$ cat src/rtl/ncl_pkg.sv
// NCL dual-rail code points and digit helpers
// shared by the pipeline stages and top level
package ncl_pkg;

  localparam logic [1:0] NCL_NULL    = 2'b00;
  localparam logic [1:0] NCL_DATA0   = 2'b01;
  localparam logic [1:0] NCL_DATA1   = 2'b10;
  localparam logic [1:0] NCL_ILLEGAL = 2'b11;

  function automatic logic digit_null(
    input logic [1:0] d
  );
    return d == NCL_NULL;
  endfunction

  function automatic logic digit_data(
    input logic [1:0] d
  );
    return (d == NCL_DATA0) || (d == NCL_DATA1);
  endfunction

  function automatic logic digit_illegal(
    input logic [1:0] d
  );
    return d == NCL_ILLEGAL;
  endfunction

endpackage

$ cat src/rtl/ncl_pipeline_n_if.sv
// Dual-rail channel: rails flow forward,
// completion (ack) flows back to the producer
interface ncl_pipeline_n_if #(
  parameter int WIDTH = 4
);

  logic [2*WIDTH-1:0] rails;
  logic               ack;

  modport master (
    output rails,
    input  ack
  );

  modport slave (
    input  rails,
    output ack
  );

endinterface

$ cat src/rtl/ncl_stage.sv
// One NCL register stage: a C-element per rail
// plus a completion register for the whole digit set
module ncl_stage
  import ncl_pkg::*;
#(
  parameter int WIDTH = 4
) (
  input  logic          clk,
  input  logic          init_n,
  ncl_pipeline_n_if.slave  up,
  ncl_pipeline_n_if.master dn
);

  localparam int RW = 2 * WIDTH;

  logic [RW-1:0] rail_q;
  logic [RW-1:0] rail_d;
  logic          comp_q;
  logic          comp_d;
  logic          en;
  logic          all_data;
  logic          all_null;

  // downstream completion gates which phase we accept
  assign en = ~dn.ack;

  // rail follows prev when prev agrees with en, else holds
  always_comb begin
    rail_d = (up.rails & {RW{en}})
           | (rail_q & (up.rails | {RW{en}}));
  end

  // completion: set on full DATA, clear on full NULL
  always_comb begin
    all_data = 1'b1;
    all_null = 1'b1;
    for (int i = 0; i < WIDTH; i++) begin
      if (digit_null(rail_q[2*i +: 2])) begin
        all_data = 1'b0;
      end else begin
        all_null = 1'b0;
      end
    end
    comp_d = comp_q;
    if (all_data) begin
      comp_d = 1'b1;
    end else if (all_null) begin
      comp_d = 1'b0;
    end
  end

  // stage state register
  always_ff @(posedge clk) begin
    if (!init_n) begin
      rail_q <= '0;
      comp_q <= 1'b0;
    end else begin
      rail_q <= rail_d;
      comp_q <= comp_d;
    end
  end

  assign dn.rails = rail_q;
  assign up.ack   = comp_q;

endmodule

$ cat src/rtl/ncl_pipeline_n.sv
// DEPTH-stage NCL pipeline with illegal-code
// detection and a delivered-wavefront counter
module ncl_pipeline_n
  import ncl_pkg::*;
#(
  parameter int WIDTH = 4,
  parameter int DEPTH = 4,
  parameter int CNT_W = 16
) (
  input  logic               clk,
  input  logic               init_n,
  input  logic [2*WIDTH-1:0] in_data,
  output logic               in_ack,
  output logic [2*WIDTH-1:0] out_data,
  input  logic               out_ack,
  output logic               illegal,
  output logic [CNT_W-1:0]   wave_cnt
);

  if (WIDTH < 1 || DEPTH < 2) begin : g_bad_cfg
    $error("ncl_pipeline_n: WIDTH>=1 and DEPTH>=2");
  end

  // link s feeds stage s; link DEPTH is the output
  ncl_pipeline_n_if #(.WIDTH(WIDTH)) ch [DEPTH+1] ();

  assign ch[0].rails   = in_data;
  assign ch[DEPTH].ack = out_ack;

  for (genvar s = 0; s < DEPTH; s++) begin : g_stage
    ncl_stage #(
      .WIDTH(WIDTH)
    ) u_stage (
      .clk   (clk),
      .init_n(init_n),
      .up    (ch[s]),
      .dn    (ch[s+1])
    );
  end

  logic [2*WIDTH-1:0] out_rails;
  logic               comp_last;
  logic               out_full;
  logic               in_bad;
  logic               illegal_q;
  logic               illegal_d;
  logic [CNT_W-1:0]   wave_cnt_q;
  logic [CNT_W-1:0]   wave_cnt_d;

  assign out_rails = ch[DEPTH].rails;
  assign comp_last = ch[DEPTH-1].ack;

  // last stage completion rises next edge when full
  // and not yet complete; count that rise
  always_comb begin
    out_full = 1'b1;
    for (int i = 0; i < WIDTH; i++) begin
      if (digit_null(out_rails[2*i +: 2])) begin
        out_full = 1'b0;
      end
    end
    wave_cnt_d = wave_cnt_q;
    if (out_full && !comp_last) begin
      wave_cnt_d = wave_cnt_q + CNT_W'(1);
    end
  end

  // sticky flag for any 11 digit on the input
  always_comb begin
    in_bad = 1'b0;
    for (int i = 0; i < WIDTH; i++) begin
      if (digit_illegal(in_data[2*i +: 2])) begin
        in_bad = 1'b1;
      end
    end
    illegal_d = illegal_q | in_bad;
  end

  // top-level status registers
  always_ff @(posedge clk) begin
    if (!init_n) begin
      illegal_q  <= 1'b0;
      wave_cnt_q <= '0;
    end else begin
      illegal_q  <= illegal_d;
      wave_cnt_q <= wave_cnt_d;
    end
  end

  // outputs forced quiet while init_n is held low
  assign in_ack   = ch[0].ack & init_n;
  assign out_data = out_rails & {(2*WIDTH){init_n}};
  assign illegal  = illegal_q;
  assign wave_cnt = wave_cnt_q;

endmodule

$ cat config.mk
export PLATFORM = asap7
export DESIGN_NAME = ncl_pipeline_n
export DESIGN_NICKNAME = d
export VERILOG_FILES = /design/src/rtl/ncl_pkg.sv /design/src/rtl/ncl_pipeline_n_if.sv /design/src/rtl/ncl_stage.sv /design/src/rtl/ncl_pipeline_n.sv
export SDC_FILE = /design/constraint.sdc
export NUM_CORES = 1
export LEC_CHECK = 0
export BUFFER_PORTS_ARGS = -buffer_cell BUFx2_ASAP7_75t_R
export CAP_MARGIN = 25
export CORE_MARGIN = 3
export CORE_UTILIZATION = 52
export CORNER = TC
export CTS_CLUSTER_SIZE = 10
export DETAILED_ROUTE_END_ITERATION = 7
export GPL_TIMING_DRIVEN = 0
export PLACE_DENSITY = 0.79
export SLEW_MARGIN = 20
export SYNTH_ARGS = -nofsm -noshare
export SYNTH_HDL_FRONTEND = slang
export SYNTH_SLANG_ARGS = --single-unit
$ cat constraint.sdc
# times in ps, capacitances in fF
create_clock -name clk -period 299 [get_ports clk]
set_clock_uncertainty 10 [all_clocks]
set_input_delay 29.9 -clock clk [delete_from_list [all_inputs] [get_ports clk]]
set_output_delay 29.9 -clock clk [all_outputs]
set_load 3 [all_outputs]
==> results of run 1 <==
[area by class of cell]
type | count | share of cell area, %
flip-flops and latches | 53 | 37.7
well taps | 58 | 4.13
clock buffers | 8 | 2.06
multi-input cells | 151 | 39.7
repair buffers | 57 | 10.6
plain buffers | 11 | 1.96
inverters | 36 | 3.84
[power groups by stage]
stage,registers (mW),clock network (mW),logic [mW]
6_report,0.233,0.112,0.0644
3_5_place_dp,0.244,0,0.0587
4_1_cts,0.233,0.113,0.0632
2_1_floorplan,0.242,0,0.0506
3_3_place_gp,0.244,0,0.0579
5_1_grt,0.234,0.119,0.0673
[layout by cell type (no fill, tap or decap)]
cell,count
AND3x1,8
AO221x1,4
XNOR2x1,3
BUFx10,2
BUFx2,62
OR3x1,7
AO222x2,1
AND2x2,22
NAND2x1,5
OA211x2,1
AND3x2,1
AO22x1,5
INVx1,36
AO21x1,4
OR2x2,4
OR4x1,5
DFFHQNx1,53
OR5x1,4
MAJx2,32
AND4x1,6
OA21x2,1
AOI21x1,3
XNOR2x2,3
NOR2x1,26
OAI21x1,5
BUFx3,12
AND2x4,1
[cells by family after synthesis]
family	count (synthesis)	share of synthesized area, %
and+or+nand+nor	89	23.9
DFF	53	45.3
buffers and inverters	47	6.97
adders and majority gates	32	12.3
AOI/OAI and AO/OA	24	8.55
xor gates and xnor gates	6	2.95
[timing repair]
action,CTS,global route
pin swaps,1,3
gates resized for setup,0,0
setup endpoints to repair,6,5
setup buffers,11,1
hold buffers,3,7
hold endpoints to repair,4,7
[worst register-to-register path, stage delays in order (launching register included)]
cell and delay (ps):
DFFHQNx1 64, OR4x1 54, OR5x1 64, OR5x1 59
XNOR2x1 18, AND2x4 21
[state kept, by name, indices dropped and copies added (netlist names)]
name	flops
g_stage.u_stage.dn.rails	32
wave_cnt	16
g_stage.u_stage.up.ack	4
illegal	1
[routing by layer]
layer | vias up | GRT usage, %
M1 | 952 | -
M2 | 1249 | 8.12
M6 | 0 | 0
M7 | - | 0
M3 | 80 | 8.19
M5 | 0 | 1.04
M4 | 21 | 1.68
[per-stage QoR]
stage	setup WS, ps	TNS, ps	power [mW]	util (%)
4_1_cts	0.367	0	0.409	64.1
5_1_grt	-5.21	-6.29	0.420	65.0
3_3_place_gp	-3.62	-6.18	0.302	60.8
2_1_floorplan	6.35	0	0.292	-
6_report	-0.300	-0.300	0.410	65.0
3_5_place_dp	-6.19	-11.8	0.303	60.8
[path summary, 6_finish.rpt]
kind | to | cells past startpoint
hold / removal | g_stage[3].u_stage.dn.rails[4]$_SDFF_PN0_ | 3
setup reg to reg | wave_cnt[14]$_SDFFE_PN0P_ | 5
setup / recovery | wave_cnt[14]$_SDFFE_PN0P_ | 5
hold reg to reg | g_stage[3].u_stage.up.ack$_SDFFE_PN0P_ | 2
==> reports/results.tsv, run 1 <==
metric	value	unit
Worst IR Drop VDD	2790	uV
Worst path max stage delay	64	ps
slowest CP cell	OR5x1	
DRT iter0 DRCs	64	
CTS tree	done	
port buffer count	35	
Switching Share	24.8	%
Async SR Flop Fraction	0	%
# setup viols final	1	
fmax	3.34	GHz
initial core utilization	54.1	%
syn avg cell area	0.136	sq um
final std cells w/o fill	374	
Clk pwr share	27.4	%
setup repair after global routing missed its margin	yes	
row cnt	29	
Via-to-Cell Ratio	6.16	
CTS HTree Levels	2	
fin. max-slew vios	0	
clock buffer depth	2	
DRT antenna net count	0	
top layer in use	M5	
total gr overflow	0	
cell count after placement	344	
CP Launch Type	flop	
Fill cells	366	
first-pass GRT wire length	1020	um
CP arrival	337	ps
status	finished, violations left	
Sequential cell area	15.5	sq um
kind of critical path	flop to flop	
register share of total power	56.9	%
Final period util	100	%
Synth cell types	25	
total CTS buffers	5	
die area	199	sq um
Crit path max-delay family	simple AND/OR/NAND/NOR gates	
Min-Delay Path Class	primary input to flop	
total track usage	3.94	%
hold path startpoint	out_ack	
nets	326	
vias in the first global route	2165	
Critical R2R Launch	wave_cnt[0]$_SDFFE_PN0P_	
switching power	0.102	mW
multi-input logic area	16.3	sq um
Clock Tree Root	BUFx2	
core area	63.0	sq um
MaxCap Viol Count	0	
WL final	652	um
Fin. Hold Viols	0	
failing checks	setup timing	
setup slack, reg-to-reg	-0.3	ps
Yosys top cell by area	DFFHQNx1	
largest net degree at the start of global routing	16	
DR WL M4	58	um
TritonRoute pass-1 iters	2	
I/O pins	37	
clk sink count	53	
Yosys reg bits	53	
Final Cell Area	41.0	sq um
Yosys top cell area share	45.3	%
setup ws final	-0.300	ps
Cells after Synth	251	
critical-path cell list	OR4x1, OR5x1, OR5x1, XNOR2x1, AND2x4	
residual DRC count	0	
CTS clk-pin slew, worst paths	47	ps
Placed Area	38.3	sq um
CP Max Fanout	5	
sequential fraction of the synthesis area	45.3	%
crit-path most repeated cell	OR5x1	
PD cells	10000	nW/um^2
area grow syn2layout	20.1	%
routability cong.	0.530	
layout cell share with drive strength beyond 1	44.9	%
WL M3	317	um
Combinational Power Share	15.7	%
HPWL Detailed	494	um
final hold slack	4.17	ps
Clock Latency Late Sink	59	ps
critical path startpoint	wave_cnt[0]$_SDFFE_PN0P_	
M2 WL	254	um
die width	14.1	um
CP Data Required Time	337	ps
Setup crit end kind	flop	
vias post-DR	2302	
count leader, synth	DFFHQNx1	
worst path buffer plus inverter count	0	
Worst Tran Pin Value	65.7	ps
Power Internal	0.308	mW
Main synth FF type	DFFHQNx1	
WL/cell	1.74	um
height of the die	14.1	um
syn_nets	262	
leakage power	37.1	nW
yosys warns	1	
diode count	0	
relative slew slack	79.5	%
synthesized area	34.1	sq um
top cells by area, synth	DFFHQNx1 (45%), MAJx2 (12%), NOR2x1 (6.7%), AND2x2 (5.6%), INVx1 (4.6%)	
Commonest cells post-synth	DFFHQNx1 (53), INVx1 (36), MAJx2 (32)	
post-layout min period	299	ps
(Power assumes the default switching activity.)
==> run 2: changes to the inputs <==
--- a/config.mk
+++ b/config.mk
@@ -14,6 +14,7 @@
 export DETAILED_ROUTE_END_ITERATION = 7
 export GPL_TIMING_DRIVEN = 0
 export PLACE_DENSITY = 0.79
+export SKIP_CTS_REPAIR_TIMING = 1
 export SLEW_MARGIN = 20
 export SYNTH_ARGS = -nofsm -noshare
 export SYNTH_HDL_FRONTEND = slang
==> reports/results.tsv, run 2 (synthesis gave the netlist of run 1 again) <==
metric	value	unit
status	finished, violations left	
failing checks	setup timing	
fin. max-slew vios	0	
total gr overflow	0	
Worst path max stage delay	72	ps
CTS clk-pin slew, worst paths	46	ps
Tot Pwr	0.410	mW
kind of critical path	flop to flop	
WL final	646	um
clk sink count	53	
WL/cell	1.73	um
diode count	0	
multi-input logic area	16.3	sq um
Worst Tran Pin Value	66.1	ps
critical-path cell list	OR4x1, OR5x1, OR5x1, XNOR2x1, AND2x4	
I/O pins	37	
Fin. Hold Viols	0	
total track usage	3.81	%
initial core utilization	54.1	%
Clock Latency Late Sink	58	ps
most frequent cells in the layout	BUFx2 (62), DFFHQNx1 (53), INVx1 (36)	
TritonRoute pass-1 iters	2	
setup ws final	-2.85	ps
CP Max Fanout	5	
max reg flops	32	
Reg-to-Reg End	wave_cnt[14]$_SDFFE_PN0P_	
relative slew slack	79.4	%
setup slack, reg-to-reg	-3	ps
Via-to-Cell Ratio	6.19	
leakage power	37.2	nW
HPWL Detailed	494	um
first-pass GRT wire length	983	um
CTS HTree Levels	2	
vias in the first global route	2077	
Setup crit end kind	flop	
clock buffer depth	2	
core area	63.0	sq um
Min-Delay Path Class	primary input to flop	
# setup viols final	2	
fmax	3.31	GHz
setup repair after global routing missed its margin	yes	
Worst R2R Path Depth	5	
layout cell share with drive strength beyond 1	45.3	%
CP Data Required Time	337	ps
Fill cells	367	
DRT iter0 DRCs	67	
PD cells	10000	nW/um^2
crit-path most repeated cell	OR5x1	
Worst IR Drop VDD	2790	uV
final hold slack	4.70	ps
Sequential cell area	15.5	sq um
nets	326	
MaxCap Viol Count	0	
area grow syn2layout	20.2	%
die width	14.1	um
port buffer count	35	
CTS tree	done	
row cnt	29	
CP Launch Type	flop	
hold path startpoint	out_ack	
WHS Path Cells	3	
post-layout min period	302	ps
die area	199	sq um
residual DRC count	0	
total CTS buffers	5	
height of the die	14.1	um
CP arrival	340	ps
slowest CP cell	DFFHQNx1	
Final period util	101	%
DRT antenna net count	0	
Crit path max-delay family	simple AND/OR/NAND/NOR gates	
Place WS	-6.19	ps
vias post-DR	2314	
routability cong.	0.530	
Critical R2R Launch	wave_cnt[1]$_SDFFE_PN0P_	
largest net degree at the start of global routing	16	
commonest non-fill, non-tap cell in the layout	BUFx2	
Clock Tree Root	BUFx2	
Hold Path End	g_stage[3].u_stage.dn.rails[4]$_SDFF_PN0_	
worst path buffer plus inverter count	0	
==> run 2: changes by cell type in the layout (fill, tap and decap cells not counted) <==
cell and change:
AO22x2 +1, AO22x1 -1
==> run 2: worst min-delay path, stage by stage <==
cell and delay [ps]:
BUFx2 29, MAJx2 28, NOR2x1 8
==> run 2: cell type report <==
type                    instances  area share, %
flip-flops and latches         53           37.7
well taps                      58           4.13
plain buffers                  11           1.96
multi-input cells             151           39.7
inverters                      36           3.84
repair buffers                 57           10.6
clock buffers                   8           2.06
==> run 2: worst max path at each step <==
stage | end | start | depth (start not counted) | slack, ps
5_1_grt | wave_cnt[14]$_SDFFE_PN0P_ | wave_cnt[1]$_SDFFE_PN0P_ | 5 | -10
3_5_place_dp | wave_cnt[15]$_SDFFE_PN0P_ | g_stage[3].u_stage.dn.rails[2]$_SDFF_PN0_ | 6 | -6
6_report | wave_cnt[14]$_SDFFE_PN0P_ | wave_cnt[1]$_SDFFE_PN0P_ | 5 | -3
3_3_place_gp | wave_cnt[15]$_SDFFE_PN0P_ | g_stage[3].u_stage.dn.rails[2]$_SDFF_PN0_ | 6 | -4
2_1_floorplan | wave_cnt[15]$_SDFFE_PN0P_ | g_stage[3].u_stage.dn.rails[2]$_SDFF_PN0_ | 6 | 6
4_1_cts | wave_cnt[14]$_SDFFE_PN0P_ | wave_cnt[2]$_SDFFE_PN0P_ | 5 | -11
==> run 2: per-layer routing <==
layer  GRT usage (%)  share of wire [%]  routed length, um  up-vias
M1                 -                  -                  -      952
M6                 0                  0                  0        0
M3              7.72                 48                311       88
M2              7.85                 39                249     1253
M5              1.16                3.7                 24        0
M7                 0                  0                  0        -
M4              1.68                9.4                 61       21
==> run 2: stage by stage <==
step | util (%) | std cells | setup TNS [ps] | area [sq um]
finish | 65.0 | 374 | -5.00 | 41.0
global route | 65.0 | 374 | -34.0 | 41.0
CTS | 62.2 | 352 | -37.2 | 39.2
detailed placement | 60.8 | 344 | -11.8 | 38.3
global placement | 60.8 | 344 | -6.18 | 38.3
floorplan | - | 251 | 0 | 34.1
==> run 2: where the power goes <==
part | internal, mW | switching [mW] | leakage, nW | total, mW
logic | 0.0369 | 0.0272 | 24.3 | 0.0642
clock network | 0.0484 | 0.0638 | 1.02 | 0.112
registers | 0.223 | 0.0107 | 11.8 | 0.234
==> run 3: changes to the inputs <==
--- a/config.mk
+++ b/config.mk
@@ -7,6 +7,7 @@
 export LEC_CHECK = 0
 export BUFFER_PORTS_ARGS = -buffer_cell BUFx2_ASAP7_75t_R
 export CAP_MARGIN = 25
+export CORE_ASPECT_RATIO = 2
 export CORE_MARGIN = 3
 export CORE_UTILIZATION = 52
 export CORNER = TC
==> reports/results.tsv, run 3 (synthesis gave the netlist of run 1 again) <==
metric	value	unit
status	finished, violations left	
failing checks	setup timing	
Placed Area	39.0	sq um
Fin. Hold Viols	0	
multi-input logic area	16.3	sq um
CP Launch Type	flop	
I/O pins	37	
Tot Pwr	0.420	mW
vias in the first global route	2107	
routability cong.	0.505	
fmax	3.30	GHz
clock buffer depth	2	
WHS Path Cells	2	
post-layout min period	303	ps
total CTS buffers	5	
critical-path cell list	OR4x1, OR5x1, OR5x1, XNOR2x1, AND2x4	
slowest CP cell	DFFHQNx1	
Via-to-Cell Ratio	5.78	
Clock Latency Late Sink	60	ps
Worst Tran Pin Value	61.9	ps
Final Cell Area	41.7	sq um
row cnt	41	
final hold slack	3.71	ps
Worst R2R Path Depth	5	
diode count	0	
WL/cell	1.70	um
port buffer count	35	
layout cell share with drive strength beyond 1	45.5	%
Place WS	-7.91	ps
commonest non-fill, non-tap cell in the layout	DFFHQNx1	
MaxCap Viol Count	0	
setup ws final	-3.73	ps
top layer in use	M5	
CP Max Fanout	5	
setup repair after global routing missed its margin	yes	
final setup TNS	-3.73	ps
Final period util	101	%
total gr overflow	0	
area grow syn2layout	22.4	%
kind of critical path	flop to flop	
clk sink count	53	
WL final	674	um
residual DRC count	0	
DRT antenna net count	0	
CTS clk-pin slew, worst paths	29	ps
vias post-DR	2287	
DR WL M4	48	um
initial core utilization	54.3	%
max reg flops	32	
Fill cells	344	
WL M3	365	um
first-pass GRT wire length	1020	um
Clock Tree Root	BUFx4	
most frequent cells in the layout	DFFHQNx1 (53), BUFx2 (50), INVx1 (36)	
CTS HTree Levels	2	
TritonRoute pass-1 iters	4	
largest net degree at the start of global routing	16	
HPWL Detailed	527	um
Sequential cell area	15.5	sq um
Worst path max stage delay	67	ps
die area	205	sq um
M2 WL	224	um
PD cells	10100	nW/um^2
height of the die	17.5	um
crit-path most repeated cell	OR5x1	
# setup viols final	1	
Min-Delay Path Class	primary input to flop	
Worst IR Drop VDD	6690	uV
Setup crit end kind	flop	
relative slew slack	80.7	%
CP Data Required Time	338	ps
leakage power	37.8	nW
nets	324	
CP arrival	341	ps
fin. max-slew vios	0	
CTS tree	done	
total track usage	3.90	%
die width	11.7	um
DRT iter0 DRCs	41	
core area	62.8	sq um
[run 3: worst max-delay path, delay by kind of cell, from the launching register on]
kind	cells	cell delay, ps
flops	1	67
simple gates	4	197
xor+xnor	1	17
[run 3: cell type report]
cell class	instances	share of cell area [%]
clock buffer	8	2.27
tap	82	5.73
inverter	36	3.77
buffer	10	1.75
timing repair buffer	56	10.3
sequential	53	37.0
multi-input combinational	151	39.1
[run 3: per-stage QoR]
step,util [%],instances
after floorplan,-,251
after global placement,62.2,368
after detailed placement,62.2,368
after CTS,63.7,376
after global routing,66.5,396
final,66.5,396
[run 3: path summary, 6_finish.rpt]
kind	from	slack [ps]	end
max	wave_cnt[0]$_SDFFE_PN0P_	-4	wave_cnt[14]$_SDFFE_PN0P_
min	init_n	4	wave_cnt[3]$_SDFFE_PN0P_
max reg2reg	wave_cnt[0]$_SDFFE_PN0P_	-4	wave_cnt[14]$_SDFFE_PN0P_
min reg2reg	wave_cnt[15]$_SDFFE_PN0P_	60	wave_cnt[15]$_SDFFE_PN0P_
[run 3: power by group]
part           leakage [nW]  switching, mW  internal, mW
registers              11.8         0.0114         0.223
clock network          1.18         0.0649        0.0566
logic                  24.8         0.0267        0.0365
[run 3: metal layers]
| metal | GRT usage, % | vias up |
|---|---|---|
| M1 | - | 948 |
| M2 | 6.53 | 1245 |
| M3 | 8.85 | 67 |
| M4 | 1.76 | 27 |
| M5 | 1.66 | 0 |
| M6 | 0 | 0 |
| M7 | 0 | - |
